File: src/rtl/fwd_pkg.sv
// rtl/fwd_pkg.sv - shared types and helpers for the forwarding/hazard controller
package fwd_pkg;

  localparam int FWD_REG_ADDR_W = 5;

  typedef enum logic [1:0] {
    FWD_REG = 2'b00,
    FWD_MEM = 2'b01,
    FWD_WB  = 2'b10
  } fwd_sel_e;

  typedef struct packed {
    logic                      valid;
    logic [FWD_REG_ADDR_W-1:0] rs1;
    logic [FWD_REG_ADDR_W-1:0] rs2;
    logic [FWD_REG_ADDR_W-1:0] rd;
    logic                      wren;
    logic                      load;
  } ex_stage_t;

  typedef struct packed {
    logic                      valid;
    logic [FWD_REG_ADDR_W-1:0] rd;
    logic                      wren;
    logic                      load;
  } mem_stage_t;

  typedef struct packed {
    logic                      valid;
    logic [FWD_REG_ADDR_W-1:0] rd;
    logic                      wren;
  } wb_stage_t;

  // A stage produces a usable result only if it is live, writes, and targets a non-x0 register
  function automatic logic is_writer(input logic valid, input logic wren,
                                     input logic [FWD_REG_ADDR_W-1:0] rd);
    return valid && wren && (rd != '0);
  endfunction

endpackage

File: src/rtl/fwd_match.sv
// rtl/fwd_match.sv - picks the forwarding source for one EX operand
module fwd_match
  import fwd_pkg::*;
(
  input  logic [FWD_REG_ADDR_W-1:0] i_src,
  input  mem_stage_t                i_mem,
  input  wb_stage_t                 i_wb,
  output fwd_sel_e                  o_sel
);

  // Youngest writer wins; a load in MEM has no data yet so it defers to the WB check
  always_comb begin
    o_sel = FWD_REG;
    if (is_writer(i_mem.valid, i_mem.wren, i_mem.rd) && !i_mem.load && (i_mem.rd == i_src)) begin
      o_sel = FWD_MEM;
    end else if (is_writer(i_wb.valid, i_wb.wren, i_wb.rd) && (i_wb.rd == i_src)) begin
      o_sel = FWD_WB;
    end
  end

endmodule

File: src/rtl/fwd_ctrl.sv
// rtl/fwd_ctrl.sv - forwarding select and load-use stall control for the 5-stage core
module fwd_ctrl
  import fwd_pkg::*;
#(
  parameter int REG_ADDR_W = FWD_REG_ADDR_W,
  parameter int SEL_W      = 2
) (
  input  logic                  i_clk,
  input  logic                  i_rst_n,
  input  logic                  i_id_valid,
  input  logic [REG_ADDR_W-1:0] i_id_rs1,
  input  logic [REG_ADDR_W-1:0] i_id_rs2,
  input  logic [REG_ADDR_W-1:0] i_id_rd,
  input  logic                  i_id_rd_wren,
  input  logic                  i_id_is_load,
  input  logic                  i_stall,
  input  logic                  i_flush,
  output logic [SEL_W-1:0]      o_fwd_a_sel,
  output logic [SEL_W-1:0]      o_fwd_b_sel,
  output logic                  o_load_use_stall
);

  ex_stage_t  ex_q,  ex_d;
  mem_stage_t mem_q, mem_d;
  wb_stage_t  wb_q,  wb_d;

  fwd_sel_e sel_a;
  fwd_sel_e sel_b;
  logic     load_use;

  fwd_match u_match_a (
    .i_src (ex_q.rs1),
    .i_mem (mem_q),
    .i_wb  (wb_q),
    .o_sel (sel_a)
  );

  fwd_match u_match_b (
    .i_src (ex_q.rs2),
    .i_mem (mem_q),
    .i_wb  (wb_q),
    .o_sel (sel_b)
  );

  // A bubble in EX has no operands to forward, so it always reads the register file
  assign o_fwd_a_sel = SEL_W'(ex_q.valid ? sel_a : FWD_REG);
  assign o_fwd_b_sel = SEL_W'(ex_q.valid ? sel_b : FWD_REG);

  // Rs2 is compared even for instructions that ignore it; the occasional extra bubble is cheap
  assign load_use = i_id_valid && ex_q.load && is_writer(ex_q.valid, ex_q.wren, ex_q.rd) &&
                    ((ex_q.rd == i_id_rs1) || (ex_q.rd == i_id_rs2));
  assign o_load_use_stall = load_use;

  // Shadow pipeline advance: freeze beats flush, flush beats load-use bubble
  always_comb begin
    ex_d  = ex_q;
    mem_d = mem_q;
    wb_d  = wb_q;
    if (!i_stall) begin
      wb_d.valid  = mem_q.valid;
      wb_d.rd     = mem_q.rd;
      wb_d.wren   = mem_q.wren;
      mem_d.valid = ex_q.valid;
      mem_d.rd    = ex_q.rd;
      mem_d.wren  = ex_q.wren;
      mem_d.load  = ex_q.load;
      if (i_flush || load_use) begin
        ex_d = '0;
      end else begin
        ex_d.valid = i_id_valid;
        ex_d.rs1   = i_id_rs1;
        ex_d.rs2   = i_id_rs2;
        ex_d.rd    = i_id_rd;
        ex_d.wren  = i_id_rd_wren;
        ex_d.load  = i_id_is_load;
      end
    end
  end

  // Stage registers; reset drops every in-flight entry at once
  always_ff @(posedge i_clk or negedge i_rst_n) begin
    if (!i_rst_n) begin
      ex_q  <= '0;
      mem_q <= '0;
      wb_q  <= '0;
    end else begin
      ex_q  <= ex_d;
      mem_q <= mem_d;
      wb_q  <= wb_d;
    end
  end

endmodule

File: config.mk
export PLATFORM = ihp-sg13g2
export DESIGN_NAME = fwd_ctrl
export DESIGN_NICKNAME = d
export VERILOG_FILES = /design/src/rtl/fwd_pkg.sv /design/src/rtl/fwd_match.sv /design/src/rtl/fwd_ctrl.sv
export SDC_FILE = /design/constraint.sdc
export NUM_CORES = 1
export LEC_CHECK = 0
export BUFFER_PORTS_ARGS = -buffer_cell sg13g2_buf_2
export CORE_MARGIN = 20
export CORE_UTILIZATION = 52
export DETAILED_ROUTE_END_ITERATION = 10
export GPL_TIMING_DRIVEN = 0
export PLACE_DENSITY = 0.74
export SLEW_MARGIN = 20
export SYNTH_ARGS = -nofsm -noshare
export SYNTH_HDL_FRONTEND = slang
export SYNTH_SLANG_ARGS = --single-unit
File: constraint.sdc
create_clock -name i_clk -period 1.6 [get_ports i_clk]
set_input_delay 0.16 -clock i_clk [delete_from_list [all_inputs] [get_ports i_clk]]
set_output_delay 0.16 -clock i_clk [all_outputs]
set_load 0.01 [all_outputs]
# After elaboration in Yosys (flattened, before gate mapping)
# Index checks and enable logic that the tools add are counted.
dict set report word_totals {
  ff_bits 33
  inputBits 22
  out_inout_bits 5
  word_cells 46
}
dict set report classes {
  eq_ne 6
  muxes 7
  reduce_logical 20
}
# op count
set op_table {}
lappend op_table {{5-bit equality test} 6}
lappend op_table {{18-bit two-way mux} 1}
lappend op_table {{5-bit nonzero test} 3}
lappend op_table {{1-bit logical AND} 14}
lappend op_table {{2-bit two-way mux} 6}
lappend op_table {{1-bit logical OR} 2}
lappend op_table {{1-bit logical NOT} 1}

# Longest topological paths before layout
# Gate-level depths: netlist (run 1).
dict set report depth {
  word_depth 6
  depth_mapped 6
  ltp_nobuf 4
}

# Modules after synthesis
# A second synthesis (run 1) with hierarchy kept.
dict set report unflattened {
  cells_unflattened 218
  area_unflattened_um2 3844.3
}
# module instances cells_per_inst area_per_inst_um2 seq_area_each_um2
set modules_own_cells {}
lappend modules_own_cells {fwd_ctrl 1 174 3278.2 1616.6}
lappend modules_own_cells {fwd_match 2 22 283.0 0.0}

# Least setup slack after synthesis (run 1)
# No wires, ideal clock.
dict set report synth_path {
  kind {register to register}
  startpoint {register ex_q[3] in the netlist's numbering}
  endpoint {register ex_q[0] in the netlist's numbering}
  setup_time_ps 117
  t_arrival_ps 849
  required_time_ps 1483
  path_slack_ps 634
  stages_incl_launch_ff 7
  path_buffers 2
  synth_period_minus_slack_ps 966
  cell_sequence {dfrbpq_1 > or4_1 > o21ai_1 > buf_4 > buf_8 > a21o_1 > a21o_1}
}
dict set report synth_via {
  elab_chain_len 6
  word_cells_on_any_way 9
  cone_classes {eq/ne: 2; mux: 1; reduce/logical: 6}
}
# item line_no
set synth_lines {}
lappend synth_lines {{from (decl)} fwd_ctrl.sv:23} ;# ex_stage_t ex_q, ex_d;
lappend synth_lines {{from (signal assigned)} fwd_ctrl.sv:83} ;# ex_q <= '0;
lappend synth_lines {{from (signal assigned)} fwd_ctrl.sv:87} ;# ex_q <= ex_d;
lappend synth_lines {{5-bit nonzero test} fwd_pkg.sv:37} ;# return valid && wren && (rd != '0);
lappend synth_lines {{1-bit logical AND} fwd_pkg.sv:37}
lappend synth_lines {{1-bit logical AND} fwd_ctrl.sv:50} ;# assign load_use = i_id_valid && ex_q.load && is_writer(ex_q.valid, ex_q.wren, ex_q.rd) &&
lappend synth_lines {{1-bit logical AND *} fwd_ctrl.sv:50}
lappend synth_lines {{1-bit logical OR *} fwd_ctrl.sv:67} ;# if (i_flush || load_use) begin
lappend synth_lines {{18-bit two-way mux *} fwd_ctrl.sv:67}
# Mark *: on every way between the ends. The rest lies on a longest branch, timed or not.
# A chain may end at the register's enable or synchronous reset.

# Worst setup path in the final report (run 1)
dict set report layout_path {
  startpoint {register ex_q[2] in the netlist's numbering}
  endpoint {output o_load_use_stall}
}
dict set report layout_via {
  elab_chain_len 4
  word_cells_on_any_way 7
  cone_classes {eq/ne: 2; reduce/logical: 5}
}
# item line_no
set layout_lines {}
lappend layout_lines {{5-bit nonzero test} fwd_pkg.sv:37}
lappend layout_lines {{1-bit logical AND} fwd_pkg.sv:37}
lappend layout_lines {{1-bit logical AND} fwd_ctrl.sv:50}
lappend layout_lines {{1-bit logical AND *} fwd_ctrl.sv:50}
lappend layout_lines {{to (decl)} fwd_ctrl.sv:20} ;# output logic o_load_use_stall
# Marked as above.

==> impl_metrics.env, run 1 <==
export IMPL_status="complete, no violations"
export IMPL_power_switching_mw=0.433
export IMPL_drv_fanout=0
export IMPL_hold_buffers=0
export IMPL_dieArea_sq_um=15200
export IMPL_syn_nets=221
export IMPL_initial_core_util=0.549
export IMPL_power_frac_clock=0.199
export IMPL_n_tap_cell=0
export IMPL_worst_pin_slew_ns=0.269
export IMPL_yosys_cell_types_count=24
export IMPL_grt_max_degree=9
export IMPL_yosysWarnings=1
export IMPL_leakagePower_nw=174
export IMPL_route_vias_total=1500
export IMPL_cts_sinks=33
export IMPL_fp_coreArea_sq_um=6550
export IMPL_nNetsFinal=271
export IMPL_antenna_cells=0
export IMPL_finalHoldViolCount=0
export IMPL_period_minus_slack_ns=1.48
export IMPL_clk_pin_slew_ns=0.04
export IMPL_combPwrFrac=0.157
export IMPL_max_clock_path_buffers=2
export IMPL_grt_pass1_wl_um=10400
export IMPL_cp_max_fo=8
export IMPL_hold_path_class="input port to register"
export IMPL_finish_utilization=0.631
export IMPL_slew_headroom=0.893
export IMPL_grt_pass1_vias=1557
export IMPL_swShare=0.203
export IMPL_drc_errors=0
export IMPL_required_ns=1.44
export IMPL_top_level_ports=27
export IMPL_clk_latency_ns=0.22
export IMPL_final_common_cell="a21o_1"
export IMPL_dp_hpwl_um=5030
export IMPL_drive_gt1_frac=0.209
export IMPL_drt_initial_drc_count=121
export IMPL_startpoint="ex_q[2]$_DFFE_PN0N_"
export IMPL_r2r_end="ex_q[5]$_DFFE_PN0N_"
export IMPL_cts_buffers=9
export IMPL_synth_area_sq_um=3600
export IMPL_fin_setup_tns_ns=0
export IMPL_crit_type="register to output pin"
export IMPL_slew_violations=0
export IMPL_most_common_layout_cells="a21o_1 (37), and2_1 (29), dfrbpq_1 (28)"
export IMPL_syn_avg_cell_area_sq_um=18.1
export IMPL_antenna_found_initial=0
export IMPL_max_freq_ghz=0.676
export IMPL_grt_setup_unrepaired="false"
export IMPL_cts_tree="done"
export IMPL_crit_arrival_ns=1.32
export IMPL_antenna_left=0
export IMPL_syn_to_final_growth_pct=14.9
export IMPL_htree_levels=3
export IMPL_peakVddDrop_v=0.00359
export IMPL_drtPass1Iterations=4
export IMPL_cts_root_buffer="buf_4"
export IMPL_postCtsSetupBuffers=0
export IMPL_synth_seq_cells=33
export IMPL_r2r_start="ex_q[3]$_DFFE_PN0N_"
export IMPL_skew_ns=0.00369
export IMPL_drt_wirelength_per_cell_um=26.1
export IMPL_syn_inst=199
export IMPL_rows=21
export IMPL_power_mw=2.13
export IMPL_seq_area_frac_synth=0.449
export IMPL_crit_path_end="o_load_use_stall"
export IMPL_cap_violations=0
export IMPL_routed_wl_um=6620
export IMPL_reg2reg_slack_ns=0.34
export IMPL_finalCritPeriodShare=0.925
export IMPL_p_int_mw=1.70
export IMPL_viasPerCell=5.91
export IMPL_finalSetupViolCount=0
export IMPL_gp_congestion=0.501
export IMPL_port_buffers=24
export IMPL_pwr_share_seq=0.644
export IMPL_crit_path_start_kind="register"
export IMPL_dieHeight_um=123
export IMPL_gr_total_overflow=0
export IMPL_crit_path_end_kind="output pin"
export IMPL_fp_dieW_um=123
export IMPL_grt_usage=0.0636
export IMPL_p_per_area_nw_per_um2=516
export IMPL_r2r_cells=8
==> worst max-delay path: stages (launching register included) <==
cell and delay (ns):
dfrbpq_2 0.23, xor2_1 0.13, nor3_2 0.07, a22oi_1 0.10
buf_4 0.12, buf_4 0.11, buf_4 0.10, buf_4 0.11
nor2_1 0.04, buf_2 0.08
==> power groups by stage <==
stage	sequential, mW	clock, mW	combinational [mW]
detailed placement	1.38	0	0.325
floorplan	1.35	0	0.254
global placement	1.38	0	0.308
finish	1.37	0.424	0.334
CTS	1.37	0.436	0.330
global route	1.39	0.472	0.364
==> flip-flops by register name (all words and copies together) (netlist names) <==
signal / count
wb_q: 7
ex_q: 18
mem_q: 8
==> layer usage <==
metal   GRT usage  up-vias  wire [um]
Metal3      0.100       20       3080
Metal1          -      810          -
Metal4          0        0         94
Metal2      0.162      670       3440
Metal5          0        -          0
==> per-stage QoR <==
step | cell area (sq um) | setup slack [ns] | hold WS (ns) | std cells
final | 4130 | 0.120 | 0.180 | 254
after global routing | 4130 | 0.00478 | 0.166 | 254
after CTS | 4110 | 0.00501 | 0.172 | 254
after detailed placement | 3920 | 0.121 | 0.308 | 238
after global placement | 3820 | 0.456 | 0.310 | 223
after floorplan | 3600 | 0.634 | 0.257 | 199
==> final cells by class <==
type | instances | area, sq um
repair buffers | 39 | 350
clock inverters | 7 | 38.1
clock buffers | 9 | 131
inverters | 10 | 54.4
multi-input cells | 146 | 1770
plain buffers | 10 | 160
flip-flops and latches | 33 | 1630
fillers | 350 | 2420
==> worst min-delay path by stage <==
stage	from	to	slack [ns]	cells after the start
after global placement	mem_q[0]$_DFFE_PN0N_	mem_q[0]$_DFFE_PN0N_	0.31	1
after global routing	i_flush	ex_q[1]$_DFFE_PN0N_	0.17	3
after CTS	i_flush	ex_q[1]$_DFFE_PN0N_	0.17	3
final	i_flush	ex_q[0]$_DFFE_PN0N_	0.18	3
after detailed placement	mem_q[0]$_DFFE_PN0N_	mem_q[0]$_DFFE_PN0N_	0.31	1
after floorplan	i_rst_n	ex_q[0]$_DFFE_PN0N_	0.26	0
==> cells in the mapped netlist <==
cell type	n	area, sq um
nand4_1	1	10.9
a21o_1	37	470
mux2_2	1	20.0
nand2b_1	1	9.07
nor3_1	15	136
nor2_1	4	29.0
buf_2	1	9.07
o21ai_1	2	18.1
inv_1	10	54.4
nand2_1	1	7.26
xor2_1	20	290
nand3_1	4	36.3
and4_1	1	14.5
and2_1	29	263
buf_4	5	72.6
buf_1	1	7.26
buf_8	3	70.8
nor4_1	4	43.5
dfrbpq_1	33	1620
or4_1	1	14.5
nand3b_1	1	12.7
mux2_1	13	236
xnor2_1	10	145
a22oi_1	1	10.8
==> cells by family (layout without fill, tap and decap cells) <==
family                 after synthesis  after routing  share of synthesized area
AND/OR/NAND/NOR                     62             62                      0.160
buffers and inverters               20             75                     0.0595
multiplexers                        14             14                     0.0711
flip-flops                          33             33                      0.449
AO/OA/AOI/OAI                       40             40                      0.139
XOR/XNOR                            30             30                      0.121
==> repair_timing <==
action	CTS	global route
pin swaps	0	2
endpoints found under the setup margin	1	1
hold endpoints to repair	0	0
resized for setup	5	8
(Power assumes the default switching activity.)
==> run 2: changes to the inputs <==
--- a/config.mk
+++ b/config.mk
@@ -5,12 +5,13 @@
 export SDC_FILE = /design/constraint.sdc
 export NUM_CORES = 1
 export LEC_CHECK = 0
-export BUFFER_PORTS_ARGS = -buffer_cell sg13g2_buf_2
+export ABC_AREA = 1
 export CORE_MARGIN = 20
 export CORE_UTILIZATION = 52
 export DETAILED_ROUTE_END_ITERATION = 10
+export DONT_BUFFER_PORTS = 1
 export GPL_TIMING_DRIVEN = 0
-export PLACE_DENSITY = 0.74
+export PLACE_DENSITY = 0.7
 export SLEW_MARGIN = 20
 export SYNTH_ARGS = -nofsm -noshare
 export SYNTH_HDL_FRONTEND = slang
==> run 2 against run 1 <==
Compared with the run above: total power fell by 12%; design area decreased by 12%; clock power barely moved; synthesized cell count increased by 8.0%; non-clock buffer count is 30 lower; critical endpoint unchanged; largest cell class is now registers.
==> impl_metrics.env, run 2 <==
export IMPL_synth_comb_area_leader="simple AND/OR/NAND/NOR gates"
export IMPL_synth_top_area_share=0.477
export IMPL_drive_gt1_frac=0.0913
export IMPL_grt_pass1_wl_um=9990
export IMPL_yosysMostFrequentCell="nand2_1"
export IMPL_top_level_ports=27
export IMPL_path_cells="xnor2_1 > nand2_1 > nor2_1 > nand2_1 > nand2_1 > nand2_2 > buf_2 > buf_8 > buf_2 > inv_1"
export IMPL_yosys_area_share_simple=0.284
export IMPL_synth_common_cells="nand2_1 (52), dfrbpq_1 (33), nand3_1 (22)"
export IMPL_crit_type="register to output pin"
export IMPL_cp_max_fo=8
export IMPL_dieHeight_um=121
export IMPL_path_depth=10
export IMPL_yosysWarnings=1
export IMPL_required_ns=1.44
export IMPL_period_minus_slack_ns=1.45
export IMPL_n_tap_cell=0
export IMPL_finalHoldViolCount=0
export IMPL_finalCritPeriodShare=0.907
export IMPL_viasPerCell=6.06
export IMPL_clk_pin_slew_ns=0.04
export IMPL_synth_area_leaders="dfrbpq_1 (48%), nand2_1 (11%), xor2_1 (7.3%)"
export IMPL_crit_path_end="o_load_use_stall"
export IMPL_port_buffers=0
export IMPL_yosysTopAreaCell="dfrbpq_1"
export IMPL_postCtsSetupBuffers=0
export IMPL_crit_path_start_kind="register"
export IMPL_max_freq_ghz=0.689
export IMPL_crit_arrival_ns=1.29
export IMPL_slew_violations=0
export IMPL_hold_path_class="input port to async pin"
export IMPL_max_clock_path_buffers=2
export IMPL_final_area_sq_um=3650
export IMPL_synth_compound_area_frac=0.0321
export IMPL_gr_total_overflow=0
export IMPL_worst_path_buf_inv=4
export IMPL_reg2reg_slack_ns=0.37
export IMPL_final_common_cell="nand2_1"
export IMPL_hold_buffers=0
export IMPL_worst_pin_slew_ns=0.208
export IMPL_slew_headroom=0.917
export IMPL_reg_top3="ex_q (18), mem_q (8), wb_q (7)"
export IMPL_r2r_end="ex_q[7]$_DFFE_PN0N_"
export IMPL_fp_dieW_um=121
export IMPL_initial_core_util=0.560
export IMPL_drc_errors=0
export IMPL_yosys_cell_types_count=20
export IMPL_crit_path_end_kind="output pin"
export IMPL_synth_ff_type="dfrbpq_1"
export IMPL_slowest_delay_ns=0.24
export IMPL_drv_fanout=0
export IMPL_startpoint="ex_q[4]$_DFFE_PN0N_"
export IMPL_grt_pass1_vias=1531
export IMPL_largest_register="ex_q"
export IMPL_most_common_layout_cells="nand2_1 (52), dfrbpq_1 (31), nand3_1 (22)"
export IMPL_dp_hpwl_um=4730
export IMPL_peakVddDrop_v=0.00311
export IMPL_cts_buffers=9
export IMPL_cts_repair_resized=1
export IMPL_cts_root_buffer="buf_4"
export IMPL_route_vias_total=1461
export IMPL_drt_initial_drc_count=87
export IMPL_dieArea_sq_um=14600
export IMPL_status="complete, no violations"
export IMPL_cts_tree="done"
export IMPL_antenna_cells=0
export IMPL_routed_wl_um=6250
export IMPL_p_per_area_nw_per_um2=513
export IMPL_cp_common_cell="nand2_1"
export IMPL_grt_usage=0.0652
export IMPL_drt_wirelength_per_cell_um=25.9
export IMPL_gp_congestion=0.502
export IMPL_grt_max_degree=34
export IMPL_power_mw=1.87
export IMPL_synth_area_sq_um=3390
export IMPL_syn_avg_cell_area_sq_um=15.8
export IMPL_r2r_cells=10
export IMPL_cts_sinks=33
export IMPL_syn_to_final_growth_pct=7.76
export IMPL_nNetsFinal=258
export IMPL_synth_area_mux_share=0.0214
export IMPL_seq_area_frac_synth=0.477
export IMPL_finalSetupViolCount=0
export IMPL_antenna_found_initial=0
export IMPL_syn_inst=215
export IMPL_leakagePower_nw=166
export IMPL_r2r_start="ex_q[4]$_DFFE_PN0N_"
export IMPL_clk_latency_ns=0.22
export IMPL_cap_violations=0
export IMPL_htree_levels=3
export IMPL_slowest_stage="dfrbpq_1"
export IMPL_skew_ns=0.00692
export IMPL_synth_seq_cells=33
export IMPL_drtPass1Iterations=4
export IMPL_antenna_left=0
export IMPL_rows=20
export IMPL_fp_coreArea_sq_um=6060
export IMPL_place_area_sq_um=3460
export IMPL_crit_family="buffers and inverters"
export IMPL_largest_reg_flops=18
export IMPL_syn_nets=237
export IMPL_synth_xor_area_share=0.128
## run 2: changes by cell type in the layout (fill, tap and decap cells not counted), sizes merged, moves of 5 or more
cell,previous run,this run
nor2b,0,20
nor2,4,9
o21ai,2,8
and2,29,1
nand3,4,22
nand2,1,53
a21o,37,0
buf,58,28
mux2,14,4
nor3,15,6
## run 2: report_power, final
| part | internal [mW] | total [mW] | switching [mW] |
|---|---|---|---|
| Clock | 0.219 | 0.426 | 0.207 |
| Combinational | 0.100 | 0.188 | 0.0881 |
| Sequential | 1.20 | 1.26 | 0.0552 |
## run 2: final cells by class
| class | instances | area, sq um |
|---|---|---|
| Fill cell | 334 | 2410 |
| Sequential cell | 33 | 1620 |
| Multi-Input combinational cell | 163 | 1590 |
| Buffer | 9 | 138 |
| Clock buffer | 9 | 131 |
| Timing Repair Buffer | 10 | 76.2 |
| Inverter | 10 | 56.2 |
| Clock inverter | 7 | 38.1 |
## run 2: cells by family (layout without fill, tap and decap cells)
family	Yosys count	count (layout)
compound gates	12	12
xor+xnor	30	30
buf+inv	19	45
flops	33	33
mux	4	4
simple gates	117	117
## run 2: worst reg2reg max path, stage by stage, from the launching register on
cell	delay (ns)
dfrbpq_1	0.23
inv_1	0.09
nand3_1	0.09
nor3_2	0.11
nor3_2	0.06
nand2_2	0.05
buf_2	0.13
buf_8	0.10
buf_2	0.11
nand3_1	0.08
nand2_1	0.05
## run 2: worst min path at each step
| stage | from | slack, ns | depth (start not counted) | endpoint |
|---|---|---|---|---|
| floorplan | i_rst_n | 0.26 | 0 | ex_q[0]$_DFFE_PN0N_ |
| global placement | i_rst_n | 0.27 | 0 | ex_q[0]$_DFFE_PN0N_ |
| detailed placement | i_rst_n | 0.27 | 0 | ex_q[0]$_DFFE_PN0N_ |
| CTS | i_rst_n | 0.04 | 0 | ex_q[0]$_DFFE_PN0N_ |
| global route | i_rst_n | 0.02 | 0 | ex_q[0]$_DFFE_PN0N_ |
| finish | i_rst_n | 0.04 | 0 | ex_q[4]$_DFFE_PN0N_ |
## run 2: through the flow
stage / setup TNS, ns / utilization / hold WS [ns] / std cells / worst slack (ns)
floorplan: 0 / - / 0.257 / 215 / 0.650
global placement: 0 / 0.560 / 0.274 / 215 / 0.489
detailed placement: 0 / 0.572 / 0.274 / 225 / 0.255
CTS: 0 / 0.600 / 0.0443 / 241 / 0.0625
global route: -0.0000743 / 0.603 / 0.0189 / 241 / -0.0000743
finish: 0 / 0.603 / 0.0360 / 241 / 0.149
## run 2: routing by layer
metal	global-route usage	vias up	wire length [um]
Metal5	0	-	0
Metal4	0	0	92
Metal3	0.0986	24	2760
Metal2	0.172	669	3400
Metal1	-	768	-
==> run 3: changes to the inputs <==
--- a/config.mk
+++ b/config.mk
@@ -6,7 +6,7 @@
 export NUM_CORES = 1
 export LEC_CHECK = 0
 export ABC_AREA = 1
-export CORE_MARGIN = 20
+export CORE_MARGIN = 18
 export CORE_UTILIZATION = 52
 export DETAILED_ROUTE_END_ITERATION = 10
 export DONT_BUFFER_PORTS = 1
==> run 3 against run 2 <==
Compared with the run above: sequential power hardly changed; first-iteration DRC count down 34%; final cell count stayed put; critical endpoint unchanged; die area fell by 6.5%; via count decreased by 5.5%; combinational power about the same.
==> impl_metrics.env, run 3 (synthesis gave the netlist of run 2 again) <==
export IMPL_drive_gt1_frac=0.0913
export IMPL_initial_core_util=0.533
export IMPL_grt_max_degree=34
export IMPL_dieArea_sq_um=13600
export IMPL_antenna_found_initial=0
export IMPL_cts_sinks=33
export IMPL_p_per_area_nw_per_um2=511
export IMPL_cp_max_fo=8
export IMPL_antenna_cells=0
export IMPL_dp_hpwl_um=4520
export IMPL_cts_tree="done"
export IMPL_port_buffers=0
export IMPL_grt_pass1_wl_um=9300
export IMPL_max_clock_path_buffers=2
export IMPL_hold_path_class="input port to async pin"
export IMPL_nNetsFinal=258
export IMPL_crit_type="register to output pin"
export IMPL_startpoint="ex_q[6]$_DFFE_PN0N_"
export IMPL_top_level_ports=27
export IMPL_slew_headroom=0.903
export IMPL_antenna_left=0
export IMPL_drt_initial_drc_count=57
export IMPL_grt_usage=0.0639
export IMPL_drv_fanout=0
export IMPL_peakVddDrop_v=0.00514
export IMPL_clk_pin_slew_ns=0.04
export IMPL_crit_path_end_kind="output pin"
export IMPL_gp_congestion=0.482
export IMPL_finalHoldViolCount=0
export IMPL_htree_levels=3
export IMPL_drtPass1Iterations=4
export IMPL_r2r_start="ex_q[6]$_DFFE_PN0N_"
export IMPL_whs_ns=0.0337
export IMPL_routed_wl_um=5930
export IMPL_clk_latency_ns=0.22
export IMPL_final_common_cell="nand2_1"
export IMPL_fin_setup_tns_ns=0
export IMPL_power_mw=1.87
export IMPL_finalCritPeriodShare=0.909
export IMPL_worst_pin_slew_ns=0.244
export IMPL_n_tap_cell=0
export IMPL_drc_errors=0
export IMPL_reg_top3="ex_q (18), mem_q (8), wb_q (7)"
export IMPL_max_freq_ghz=0.687
export IMPL_syn_to_final_growth_pct=7.76
export IMPL_crit_arrival_ns=1.30
export IMPL_grt_pass1_vias=1461
export IMPL_fp_dieW_um=117
export IMPL_cap_violations=0
export IMPL_rows=21
export IMPL_grt_setup_unrepaired="false"
export IMPL_status="complete, no violations"
export IMPL_cts_buffers=9
export IMPL_leakagePower_nw=184
export IMPL_route_vias_total=1381
export IMPL_required_ns=1.44
export IMPL_largest_register="ex_q"
export IMPL_dieHeight_um=117
export IMPL_postCtsSetupBuffers=0
export IMPL_drt_wirelength_per_cell_um=24.6
export IMPL_skew_ns=0.00499
export IMPL_viasPerCell=5.73
export IMPL_slew_violations=0
export IMPL_cts_root_buffer="buf_4"
export IMPL_largest_reg_flops=18
export IMPL_period_minus_slack_ns=1.46
export IMPL_crit_path_start_kind="register"
export IMPL_fp_coreArea_sq_um=6360
export IMPL_most_common_layout_cells="nand2_1 (52), dfrbpq_1 (31), nand3_1 (22)"
export IMPL_gr_total_overflow=0
export IMPL_r2r_cells=11
export IMPL_finalSetupViolCount=0
-- run 3: cell counts in the layout (fill, tap and decap cells not counted) --
No cell type changed its count.
-- run 3: power breakdown --
group / switching (mW) / internal, mW / total [mW]
clock network: 0.204 / 0.219 / 0.423
registers: 0.0534 / 1.20 / 1.26
logic: 0.0850 / 0.100 / 0.185
-- run 3: cell type report --
type / instances / area, sq um
flip-flops and latches: 33 / 1620
repair buffers: 10 / 76.2
plain buffers: 9 / 138
clock buffers: 9 / 131
inverters: 10 / 56.2
multi-input cells: 163 / 1590
clock inverters: 7 / 38.1
fillers: 359 / 2710
-- run 3: path summary, 6_finish.rpt --
path                                  endpoint  slack, ns
setup / recovery              o_load_use_stall       0.14
hold / removal             ex_q[4]$_DFFE_PN0N_       0.03
setup reg to reg           ex_q[6]$_DFFE_PN0N_       0.37
hold reg to reg            wb_q[6]$_DFFE_PN0N_       0.29
max in group asynchronous  ex_q[1]$_DFFE_PN0N_       1.53
min in group i_clk         ex_q[9]$_DFFE_PN0N_       0.07
-- run 3: metrics by stage --
stage	utilization	worst slack [ns]	instances	cell area [sq um]
3_5_place_dp	0.544	0.227	225	3460
4_1_cts	0.571	0.0446	241	3630
3_3_place_gp	0.533	0.475	215	3390
2_1_floorplan	-	0.650	215	3390
6_report	0.574	0.145	241	3650
5_1_grt	0.574	0.00479	241	3650
-- run 3: worst max-delay path, cell delays in order (launching register included) --
cell	delay, ns
dfrbpq_1	0.23
xnor2_1	0.13
nand2_1	0.07
nor2_1	0.06
nand2_1	0.05
nand2_1	0.05
nand2_2	0.06
buf_2	0.13
buf_8	0.10
buf_2	0.12
inv_1	0.07
-- run 3: timing repair --
| item | CTS | global route |
|---|---|---|
| hold buffers | 0 | 0 |
| endpoints found under the setup margin | 1 | 1 |
| pin swaps | 0 | 0 |
| resized for setup | 1 | 5 |
-- run 3: per-layer routing --
layer	GRT usage	wire length [um]	up-vias
Metal3	0.0915	2440	17
Metal4	0.00348	135	0
Metal2	0.172	3360	598
Metal1	-	-	766
Metal5	0	0	-
